[config.mk]
export PLATFORM = ihp-sg13g2
export DESIGN_NAME = uart_rx
export DESIGN_NICKNAME = d
export VERILOG_FILES = /design/src/rtl/uart_pkg.sv /design/src/rtl/uart_sync.sv /design/src/rtl/uart_rx.sv
export SDC_FILE = /design/constraint.sdc
export NUM_CORES = 1
export LEC_CHECK = 0
export BUFFER_PORTS_ARGS = -buffer_cell sg13g2_buf_2
export CORE_MARGIN = 35
export CORE_UTILIZATION = 40
export DETAILED_ROUTE_END_ITERATION = 12
export HOLD_SLACK_MARGIN = 0.1
export PLACE_DENSITY = 0.67
export SLEW_MARGIN = 0
export SYNTH_ARGS = -nofsm -noshare
export SYNTH_HDL_FRONTEND = slang
export SYNTH_HIERARCHICAL = 1
export SYNTH_SLANG_ARGS = --single-unit
[constraint.sdc]
create_clock -name clk -period 2.1 [get_ports clk]
set_input_delay 0.42 -clock clk [delete_from_list [all_inputs] [get_ports clk]]
set_output_delay 0.42 -clock clk [all_outputs]
set_load 0.005 [all_outputs]
[src/rtl/uart_pkg.sv]
// Shared UART definitions: receiver state encoding and frame-format defaults,
// kept in one place so the transmitter and receiver agree.
package uart_pkg;

  localparam int DEF_DATA_BITS = 8;
  localparam int DEF_OS_RATE   = 16;

  typedef enum logic [2:0] {
    ST_IDLE  = 3'd0,
    ST_START = 3'd1,
    ST_DATA  = 3'd2,
    ST_STOP  = 3'd3,
    ST_BREAK = 3'd4
  } rx_state_e;

endpackage

[src/rtl/uart_sync.sv]
// Two-flop synchronizer for a single asynchronous input bit.
module uart_sync #(
  parameter logic RST_VAL = 1'b1
) (
  input  logic clk,
  input  logic reset,
  input  logic d,
  output logic q
);

  logic meta_q;
  logic sync_q;

  // NOTE: both stages reset to the line's idle level so a reset release
  // never looks like a falling edge on the serial line.
  always_ff @(posedge clk or negedge reset) begin
    if (!reset) begin
      meta_q <= RST_VAL;
      sync_q <= RST_VAL;
    end else begin
      meta_q <= d;
      sync_q <= meta_q;
    end
  end

  assign q = sync_q;

endmodule

[src/rtl/uart_rx.sv]
// 8N1 UART receiver: oversamples the synchronized line with an external tick,
// samples each bit at its centre and reports good bytes or framing errors.
module uart_rx
  import uart_pkg::*;
#(
  parameter int DATA_BITS = DEF_DATA_BITS,
  parameter int OS_RATE   = DEF_OS_RATE
) (
  input  logic                 clk,
  input  logic                 reset,
  input  logic                 i_clk_rx,
  input  logic                 i_rxd,
  output logic [DATA_BITS-1:0] o_rx_data,
  output logic                 o_rx_valid,
  output logic                 o_frame_err,
  output logic                 o_busy
);

  localparam int CW = $clog2(OS_RATE);
  localparam int BW = $clog2(DATA_BITS) + 1;

  localparam logic [CW-1:0] CNT_HALF = CW'(OS_RATE / 2 - 1);
  localparam logic [CW-1:0] CNT_LAST = CW'(OS_RATE - 1);
  localparam logic [BW-1:0] BIT_LAST = BW'(DATA_BITS - 1);

  logic rxd_s;

  rx_state_e            state_q,     state_d;
  logic [CW-1:0]        cnt_q,       cnt_d;
  logic [BW-1:0]        bit_idx_q,   bit_idx_d;
  logic [DATA_BITS-1:0] shift_q,     shift_d;
  logic [DATA_BITS-1:0] rx_data_q,   rx_data_d;
  logic                 rx_valid_q,  rx_valid_d;
  logic                 frame_err_q, frame_err_d;

  uart_sync #(
    .RST_VAL (1'b1)
  ) u_sync (
    .clk   (clk),
    .reset (reset),
    .d     (i_rxd),
    .q     (rxd_s)
  );

  always_comb begin
    // NOTE: every signal gets a default before the case so no path leaves
    // one unassigned, which would otherwise infer a latch.
    state_d     = state_q;
    cnt_d       = cnt_q;
    bit_idx_d   = bit_idx_q;
    shift_d     = shift_q;
    rx_data_d   = rx_data_q;
    rx_valid_d  = 1'b0;
    frame_err_d = 1'b0;

    unique case (state_q)
      ST_IDLE: begin
        cnt_d = '0;
        if (!rxd_s) state_d = ST_START;
      end

      ST_START: begin
        if (i_clk_rx) begin
          if (cnt_q == CNT_HALF) begin
            cnt_d = '0;
            if (!rxd_s) begin
              bit_idx_d = '0;
              state_d   = ST_DATA;
            end else begin
              state_d   = ST_IDLE;  // glitch shorter than half a bit
            end
          end else begin
            cnt_d = cnt_q + CW'(1);
          end
        end
      end

      ST_DATA: begin
        if (i_clk_rx) begin
          if (cnt_q == CNT_LAST) begin
            cnt_d     = '0;
            shift_d   = {rxd_s, shift_q[DATA_BITS-1:1]};
            bit_idx_d = bit_idx_q + BW'(1);
            if (bit_idx_q == BIT_LAST) state_d = ST_STOP;
          end else begin
            cnt_d = cnt_q + CW'(1);
          end
        end
      end

      ST_STOP: begin
        if (i_clk_rx) begin
          if (cnt_q == CNT_LAST) begin
            cnt_d = '0;
            if (rxd_s) begin
              rx_data_d  = shift_q;
              rx_valid_d = 1'b1;
              state_d    = ST_IDLE;
            end else begin
              frame_err_d = 1'b1;
              state_d     = ST_BREAK;
            end
          end else begin
            cnt_d = cnt_q + CW'(1);
          end
        end
      end

      // Held-low line after a bad stop bit must not start a new frame.
      ST_BREAK: begin
        if (rxd_s) state_d = ST_IDLE;
      end

      default: state_d = ST_IDLE;
    endcase
  end

  // NOTE: state registers use non-blocking assignments so every flop samples
  // values from before the edge, independent of statement order.
  always_ff @(posedge clk or negedge reset) begin
    if (!reset) begin
      state_q     <= ST_IDLE;
      cnt_q       <= '0;
      bit_idx_q   <= '0;
      shift_q     <= '0;
      rx_data_q   <= '0;
      rx_valid_q  <= 1'b0;
      frame_err_q <= 1'b0;
    end else begin
      state_q     <= state_d;
      cnt_q       <= cnt_d;
      bit_idx_q   <= bit_idx_d;
      shift_q     <= shift_d;
      rx_data_q   <= rx_data_d;
      rx_valid_q  <= rx_valid_d;
      frame_err_q <= frame_err_d;
    end
  end

  assign o_rx_data   = rx_data_q;
  assign o_rx_valid  = rx_valid_q;
  assign o_frame_err = frame_err_q;
  assign o_busy      = (state_q != ST_IDLE);

endmodule

==> impl_metrics.yaml, run 1 <==
synthesis:
  postSynthCellCount: 123
  yosysSeqAreaShare_pct: 59.96
  synth_seq_cells: 31
  avgSynthCellArea_um2: 20.59
  synth_warnings: 4
  syn_nets: 127
  synth_top_flop_cell: "dfrbpq_1"
  synth_area_um2: 2533
  yosysUniqueCellTypes: 24
sta:
  rsz0062_at_grt: "false"
  min_period_ns: 1.469
  fin_skew_ns: 0.004427
  worst_pin_slew_ns: 0.3284
  fanout_violations: 0
  max_slew_margin_pct: 86.90
  finalHoldViolCount: 0
  max_freq_ghz: 0.6808
  maxSlewViolCount: 0
  fin_crit_sh_pct: 69.95
  fin_tns_setup_ns: 0
  setup_viol: 0
worst_setup_path:
  crit_end: "o_rx_data[7]"
  cp_max_fo: 8
  crit_required_ns: 2.20
  rr_endpoint: "o_rx_data[7]"
  r2r_cells: 4
  r2r_start: "cnt_q[0]"
  crit_type: "in2reg"
  crit_path_start: "i_clk_rx"
  worstSetupEndpointType: "flip-flop"
  arrival_ns: 1.57
  rrSetupSlack_ns: 0.67
  critPathLaunchType: "primary input"
floorplan:
  core.rowCount: 20
  die_area_um2: 22370
  taps: 0
  die_w_um: 149.6
  ios: 15
  die_y_um: 149.6
  start_util_pct: 42.30
  core-area_um2: 5988
global_route:
  grt_max_degree: 9
  grt_pass1_wl_um: 6076
  gr-total-overflow: 0
  top_usage_layer: "Metal2"
  antenna_found_initial: 0
  metal4_usage_pct: 0
  track_usage_pct: 2.501
  grt_use_metal3_pct: 4.313
  grt_util_metal2_pct: 5.842
  grt_pass1_vias: 955
clocking:
  cts_buffers: 9
  insertion_delay_ns: 0.22
  cts_resized: 0
  h-tree-depth: 3
  clockBufferDepth: 2
  cts_tree: "done"
  cts_setup_buffers: 0
  cts_root_buffer: "buf_4"
  cts.sink_count: 31
  ctsHoldBuffers: 0
  path_clk_slew_ns: 0.03
layout:
  diodes: 0
  regArea_um2: 1519
  synthToLayoutAreaGrowth_pct: 11.10
  fillers: 359
  stdcell_count: 152
  finalNetCount: 157
  multi_input_comb_area_um2: 901.8
  drive_above_1_share_pct: 17.76
job:
  drv_cap: 0
route:
  firstDrtPassIters: 4
  drt_iter0_drc: 66
  drc_errors: 0
  vias_per_cell: 6.243
  ant_nets: 0
  routed_wl_um: 3945
  wl_per_cell_um: 25.95
  dr_total_vias: 949
run_status:
  outcome: "finished clean"
placement:
  placed_cells: 142
  portBuffers: 14
  place_congestion: 0.4920
  dpl.hpwl_um: 2948
pwr:
  ir_worst_vdd_mv: 2.374
  leakagePower_nw: 209.6
  p_per_area_nw_per_um2: 496.2
hold_path:
  hold_class: "reg2reg"
stage by stage:
step	worst slack (ns)	power [mW]	hold slack [ns]	utilization (%)	instance area, um2
after global placement	0.4398	1.103	0.1843	44.73	2678
after detailed placement	0.3909	1.114	0.1863	44.73	2678
after global routing	0.5514	1.457	0.2030	47.00	2814
after CTS	0.6246	1.411	0.1964	47.00	2814
after floorplan	0.7992	1.059	0.1836	-	2533
final	0.6311	1.396	0.1945	47.00	2814
metal layers:
| metal | routed length, um | part of all wire, % |
|---|---|---|
| Metal5 | 0 | 0 |
| Metal4 | 26 | 0.66 |
| Metal3 | 1868 | 47 |
| Metal2 | 2051 | 52 |
power by group:
group / switching, mW / internal [mW] / total (mW)
clock network: 0.132 / 0.158 / 0.290
logic: 0.0956 / 0.0647 / 0.160
registers: 0.0462 / 0.900 / 0.946
total: 0.274 / 1.12 / 1.40
sequential cells by signal (all words and copies together), names as in the netlist:
signal,flops
bit_idx_q,4
cnt_q,4
o_frame_err,1
o_rx_data,8
o_rx_valid,1
shift_q,8
state_q,3
u_sync/meta_q,1
u_sync/q,1
worst min-delay path by stage:
| stage | startpoint | end | cells past startpoint |
|---|---|---|---|
| after detailed placement | u_sync/meta_q | u_sync/q | 0 |
| after global placement | u_sync/meta_q | u_sync/q | 0 |
| after global routing | u_sync/meta_q | u_sync/q | 0 |
| final | u_sync/meta_q | u_sync/q | 0 |
| after CTS | u_sync/meta_q | u_sync/q | 0 |
| after floorplan | u_sync/meta_q | u_sync/q | 0 |
placed cells by master, fill, tap and decap left out:
master	synthesis	final
and2_1	3	3
a21o_1	1	1
and3_1	4	4
nor2_1	8	8
buf_4	0	9
nor2b_1	1	1
nor3_1	7	7
buf_1	3	10
nor4_2	2	2
nor4_1	3	3
nand2b_1	3	3
a21oi_1	4	4
nand4_1	1	1
dfrbpq_1	31	31
or4_1	2	2
nand3_1	4	4
inv_2	2	2
o21ai_1	10	10
inv_1	8	9
mux2_1	17	17
a221oi_1	1	1
nand2_1	4	4
a22oi_1	2	2
buf_2	1	14
cells by family after synthesis:
| kind of cell | count (synthesis) | synth area share (%) |
|---|---|---|
| buffers and inverters | 15 | 4.441 |
| AO/OA/AOI/OAI | 18 | 6.946 |
| flip-flops | 31 | 59.96 |
| AND/OR/NAND/NOR | 42 | 16.48 |
| multiplexers | 17 | 12.18 |
worst max-delay path, stage by stage:
cell and delay (ns):
buf_2 0.08, nand4_1 0.31, nor4_2 0.22, and3_1 0.32
mux2_1 0.21
synthesized netlist by cell type, types with 2 or more instances:
| master | n | share of area (%) |
|---|---|---|
| or4_1 | 2 | 1.1 |
| o21ai_1 | 10 | 3.6 |
| and3_1 | 4 | 2.0 |
| and2_1 | 3 | 1.1 |
| mux2_1 | 17 | 12 |
| inv_2 | 2 | 0.57 |
| nand2_1 | 4 | 1.1 |
| a21oi_1 | 4 | 1.4 |
| nor3_1 | 7 | 2.5 |
| inv_1 | 8 | 1.7 |
| a22oi_1 | 2 | 0.86 |
| buf_1 | 3 | 0.86 |
| dfrbpq_1 | 31 | 60 |
| nor4_1 | 3 | 1.3 |
| nor2_1 | 8 | 2.3 |
| nand3_1 | 4 | 1.4 |
| nor4_2 | 2 | 1.7 |
| nand2b_1 | 3 | 1.1 |
cell type report:
cell class / count / share of cell area (%)
clock buffer: 9 / 4.642
clock inverter: 1 / 0.1934
inverter: 10 / 2.063
multi-input combinational: 77 / 32.04
sequential: 31 / 53.97
timing repair buffer: 24 / 7.092
Power figures use the tool's default switching activity.
==> inputs of run 2 (changes only) <==
==> constraint.sdc (replaced) <==
create_clock -name clk -period 1.45 [get_ports clk]
set_input_delay 0.29 -clock clk [delete_from_list [all_inputs] [get_ports clk]]
set_output_delay 0.29 -clock clk [all_outputs]
set_load 0.005 [all_outputs]
==> run 2 against run 1 <==
Compared with the run above: via count up 4.2%; setup slack got worse by 0.40 ns; wire length grew 2.2%; cell count up 2.6%; die area unchanged; hold slack worse by 0.013 ns; critical path type is now reg2reg; critical endpoint is now o_rx_data[2]; largest power group unchanged; highest routed layer is now Metal5.
==> impl_metrics.yaml, run 2 (synthesized netlist as in run 1, its figures left out) <==
clocking:
  path_clk_slew_ns: 0.04
  cts_root_buffer: "buf_4"
  cts_setup_buffers: 0
  cts_buffers: 9
  h-tree-depth: 3
  clockBufferDepth: 2
  insertion_delay_ns: 0.21
  cts_tree: "done"
  cts_resized: 0
  cts.sink_count: 31
  ctsHoldBuffers: 0
floorplan:
  core.rowCount: 20
  core-area_um2: 5988
  ios: 15
  die_w_um: 149.6
  die_area_um2: 22370
  die_y_um: 149.6
  start_util_pct: 42.30
  taps: 0
sta:
  setup_viol: 0
  fin_crit_sh_pct: 84.21
  finalHoldViolCount: 0
  worst_pin_slew_ns: 0.2275
  max_freq_ghz: 0.8190
  max_slew_margin_pct: 90.93
  fin_skew_ns: 0.003447
  maxSlewViolCount: 0
  layout_setup_ws_ns: 0.2290
  fin_tns_setup_ns: 0
  min_period_ns: 1.221
  rsz0062_at_grt: "false"
  fanout_violations: 0
global_route:
  antenna_found_initial: 0
  grt_max_degree: 9
  gr-total-overflow: 0
  track_usage_pct: 2.635
  grt_pass1_wl_um: 6307
  grt_pass1_vias: 971
layout:
  final_area_um2: 2845
  post-route-util_pct: 47.52
  multi_input_comb_area_um2: 901.8
  final_cell_mix: "31 x dfrbpq_1, 17 x mux2_1, 15 x buf_2, 13 x buf_1, 10 x o21ai_1"
  final_common_cell: "dfrbpq_1"
  regArea_um2: 1519
  diodes: 0
  fillers: 348
  drive_above_1_share_pct: 17.95
  finalNetCount: 161
  synthToLayoutAreaGrowth_pct: 12.32
run_status:
  outcome: "finished clean"
worst_setup_path:
  crit_path_top_delay_cell: "and3_1"
  crit_path_start: "cnt_q[0]"
  r2r_cells: 4
  arrival_ns: 1.32
  cp_max_fo: 8
  worstSetupEndpointType: "flip-flop"
  rrSetupSlack_ns: 0.23
  r2r_start: "cnt_q[0]"
  crit_end: "o_rx_data[2]"
  critPathLaunchType: "flip-flop"
  slowest_delay_ns: 0.31
  crit_type: "reg2reg"
  rr_endpoint: "o_rx_data[2]"
  path_cells: "nand4_1 > nor4_2 > and3_1 > mux2_1"
  crit_required_ns: 1.55
pwr:
  ir_worst_vdd_mv: 12.20
  leakagePower_nw: 209.3
  power_mw: 2.026
  p_per_area_nw_per_um2: 712.1
job:
  drv_cap: 0
placement:
  place_area_um2: 2709
  place_congestion: 0.4921
  portBuffers: 14
  dpl.hpwl_um: 3121
  pre_cts_ws_ns: 0.08242
route:
  firstDrtPassIters: 4
  dr_total_vias: 989
  routed_wl_um: 4031
  ant_nets: 0
  drc_errors: 0
  wl_per_cell_um: 25.84
  drt_iter0_drc: 67
  vias_per_cell: 6.340
hold_path:
  hold_class: "in2reg"
run 2: cell types whose count changed in the layout (fill, tap and decap cells not counted), sizes merged:
cell | previous run | this run
buf | 33 | 37
run 2: report_power, final:
group / switching (mW) / internal (mW)
clock network: 0.190 / 0.228
logic: 0.137 / 0.0952
registers: 0.0723 / 1.30
run 2: worst min path at each step:
stage / cells past startpoint / endpoint / from / slack (ns)
4_1_cts: 2 / u_sync/meta_q / i_rxd / 0.17
3_3_place_gp: 0 / u_sync/q / u_sync/meta_q / 0.18
5_1_grt: 2 / u_sync/meta_q / i_rxd / 0.15
2_1_floorplan: 0 / u_sync/q / u_sync/meta_q / 0.18
6_report: 2 / u_sync/meta_q / i_rxd / 0.18
3_5_place_dp: 0 / u_sync/q / u_sync/meta_q / 0.18
run 2: worst max-delay path, delay by kind of cell (launching register included):
kind,cells,cell delay (ns)
flops,1,0.24
simple gates,3,0.66
mux,1,0.21
run 2: area by class of cell:
type / count / area share [%]
multi-input combinational: 77 / 31.70
sequential: 31 / 53.38
timing repair buffer: 28 / 8.099
clock inverter: 1 / 0.1913
clock buffer: 9 / 4.592
inverter: 10 / 2.041
run 2: metal layers:
metal | vias to the layer above | routed length (um) | GRT usage (%) | share of wire (%)
Metal5 | - | 7 | 0 | 0.17
Metal4 | 2 | 115 | 0 | 2.9
Metal3 | 28 | 1785 | 4.074 | 44
Metal2 | 432 | 2123 | 6.749 | 53
Metal1 | 527 | - | - | -
run 2: metrics by stage:
stage	std cells	hold WS (ns)
finish	156	0.1814
floorplan	123	0.1836
global route	156	0.1548
detailed placement	146	0.1842
global placement	146	0.1843
CTS	156	0.1697
==> inputs of run 3 (changes only) <==
==> constraint.sdc (replaced) <==
create_clock -name clk -period 1.2 [get_ports clk]
set_input_delay 0.24 -clock clk [delete_from_list [all_inputs] [get_ports clk]]
set_output_delay 0.24 -clock clk [all_outputs]
set_load 0.005 [all_outputs]
==> run 3 against run 2 <==
Compared with the run above: critical path type is now reg2out; register-to-register slack got worse by 0.11 ns; combinational power rose by 32%; clock power grew 21%; clock skew shrank 0.0011 ns.
==> impl_metrics.yaml, run 3 (synthesized netlist as in run 1, its figures left out) <==
floorplan:
  core-area_um2: 5988
  ios: 15
  taps: 0
  die_w_um: 149.6
  die_area_um2: 22370
  start_util_pct: 42.30
  core.rowCount: 20
  die_y_um: 149.6
sta:
  max_freq_ghz: 0.9040
  rsz0062_at_grt: "false"
  worst_pin_slew_ns: 0.2281
  hold_slack_ns: 0.1227
  fanout_violations: 0
  min_period_ns: 1.106
  fin_crit_sh_pct: 92.19
  finalHoldViolCount: 0
  maxSlewViolCount: 0
  fin_skew_ns: 0.002394
  max_slew_margin_pct: 90.90
  fin_tns_setup_ns: 0
  setup_viol: 0
route:
  routed_wl_um: 4192
  dr_total_vias: 1016
  vias_per_cell: 6.311
  drc_errors: 0
  wl_per_cell_um: 26.04
  drt_iter0_drc: 38
  firstDrtPassIters: 4
  ant_nets: 0
worst_setup_path:
  worstSetupEndpointType: "primary output"
  crit_path_start: "state_q[1]"
  crit_required_ns: 0.96
  crit_path_top_delay_cell: "dfrbpq_1"
  path_cells: "nor2_1 > nand2b_1 > buf_2"
  r2r_cells: 6
  rrSetupSlack_ns: 0.12
  rr_endpoint: "state_q[1]"
  arrival_ns: 0.87
  critPathLaunchType: "flip-flop"
  cp_max_fo: 8
  crit_type: "reg2out"
  slowest_delay_ns: 0.24
  r2r_start: "cnt_q[2]"
clocking:
  cts_root_buffer: "buf_4"
  cts_tree: "done"
  clockBufferDepth: 2
  cts.sink_count: 31
  insertion_delay_ns: 0.22
  cts_buffers: 9
  path_clk_slew_ns: 0.04
  h-tree-depth: 3
global_route:
  gr-total-overflow: 0
  grt_max_degree: 9
  track_usage_pct: 2.715
  grt_pass1_wl_um: 6451
  grt_pass1_vias: 1012
  antenna_found_initial: 0
placement:
  place_congestion: 0.4918
  dpl.hpwl_um: 3202
  portBuffers: 14
hold_path:
  whs_path_depth: 2
  hold_class: "in2reg"
  min_to: "u_sync/meta_q"
  worstHoldStart: "i_rxd"
layout:
  finalNetCount: 166
  diodes: 0
  final_cell_mix: "30 x dfrbpq_1, 17 x mux2_1, 16 x buf_2, 15 x buf_1, 10 x o21ai_1"
  synthToLayoutAreaGrowth_pct: 15.47
  final_common_cell: "dfrbpq_1"
  drive_above_1_share_pct: 20.50
run_status:
  outcome: "finished clean"
job:
  drv_cap: 0
pwr:
  leakagePower_nw: 205.5
  ir_worst_vdd_mv: 4.740
  p_per_area_nw_per_um2: 846.2
## run 3: changes by cell type in the layout (fill, tap and decap cells not counted)
| cell | previous run | this run |
|---|---|---|
| buf_8 | 0 | 2 |
| buf_1 | 13 | 15 |
| dfrbpq_1 | 31 | 30 |
| buf_2 | 15 | 16 |
| dfrbpq_2 | 0 | 1 |
| nor3_1 | 7 | 6 |
| nor3_2 | 0 | 1 |
## run 3: worst max-delay path, delay by kind of cell (launching register included)
kind,cells,cell delay [ns]
DFF,1,0.24
and+or+nand+nor,2,0.32
buffers and inverters,1,0.09
## run 3: what timing repair did
item                                   in CTS  in global routing
setup buffers                               0                  0
hold buffers                                0                  0
gates resized for setup                     0                  4
endpoints found under the hold margin       0                  0
setup endpoints to repair                   0                  3
## run 3: cell type report
type | instances | area, um2
inverter | 10 | 58.06
multi-input combinational | 77 | 909.0
timing repair buffer | 33 | 301.2
clock buffer | 9 | 130.6
clock inverter | 1 | 5.443
fill | 346 | 3063
sequential | 31 | 1520
## run 3: layer usage
metal	vias to the layer above	global-route usage, %	share of wire (%)	wire length (um)
Metal5	-	0	0	0
Metal4	0	0	4.1	170
Metal3	31	4.186	43	1814
Metal2	447	6.970	53	2207
Metal1	538	-	-	-
## run 3: report_power, final
part	total (mW)	switching [mW]	internal, mW
clock network	0.509	0.233	0.276
logic	0.306	0.182	0.125
registers	1.66	0.0820	1.58
total	2.47	0.497	1.98
## run 3: per-stage QoR
stage | total power [mW] | instance area [um2] | std cells | setup slack, ns | utilization, %
global route | 2.583 | 2925 | 161 | 0.008186 | 48.85
global placement | 1.941 | 2776 | 151 | 0.04204 | 46.36
detailed placement | 1.975 | 2776 | 151 | -0.006062 | 46.36
floorplan | 1.853 | 2533 | 123 | 0.07919 | -
CTS | 2.491 | 2912 | 161 | 0.06641 | 48.64
finish | 2.475 | 2925 | 161 | 0.09376 | 48.85
## run 3: worst max-delay path by stage
stage	slack [ns]	end	cells after the start
floorplan	0.08	o_rx_data[1]	5
global placement	0.04	cnt_q[3]	8
detailed placement	-0.006	state_q[1]	7
CTS	0.07	state_q[1]	6
global route	0.008	o_busy	3
finish	0.09	o_busy	3
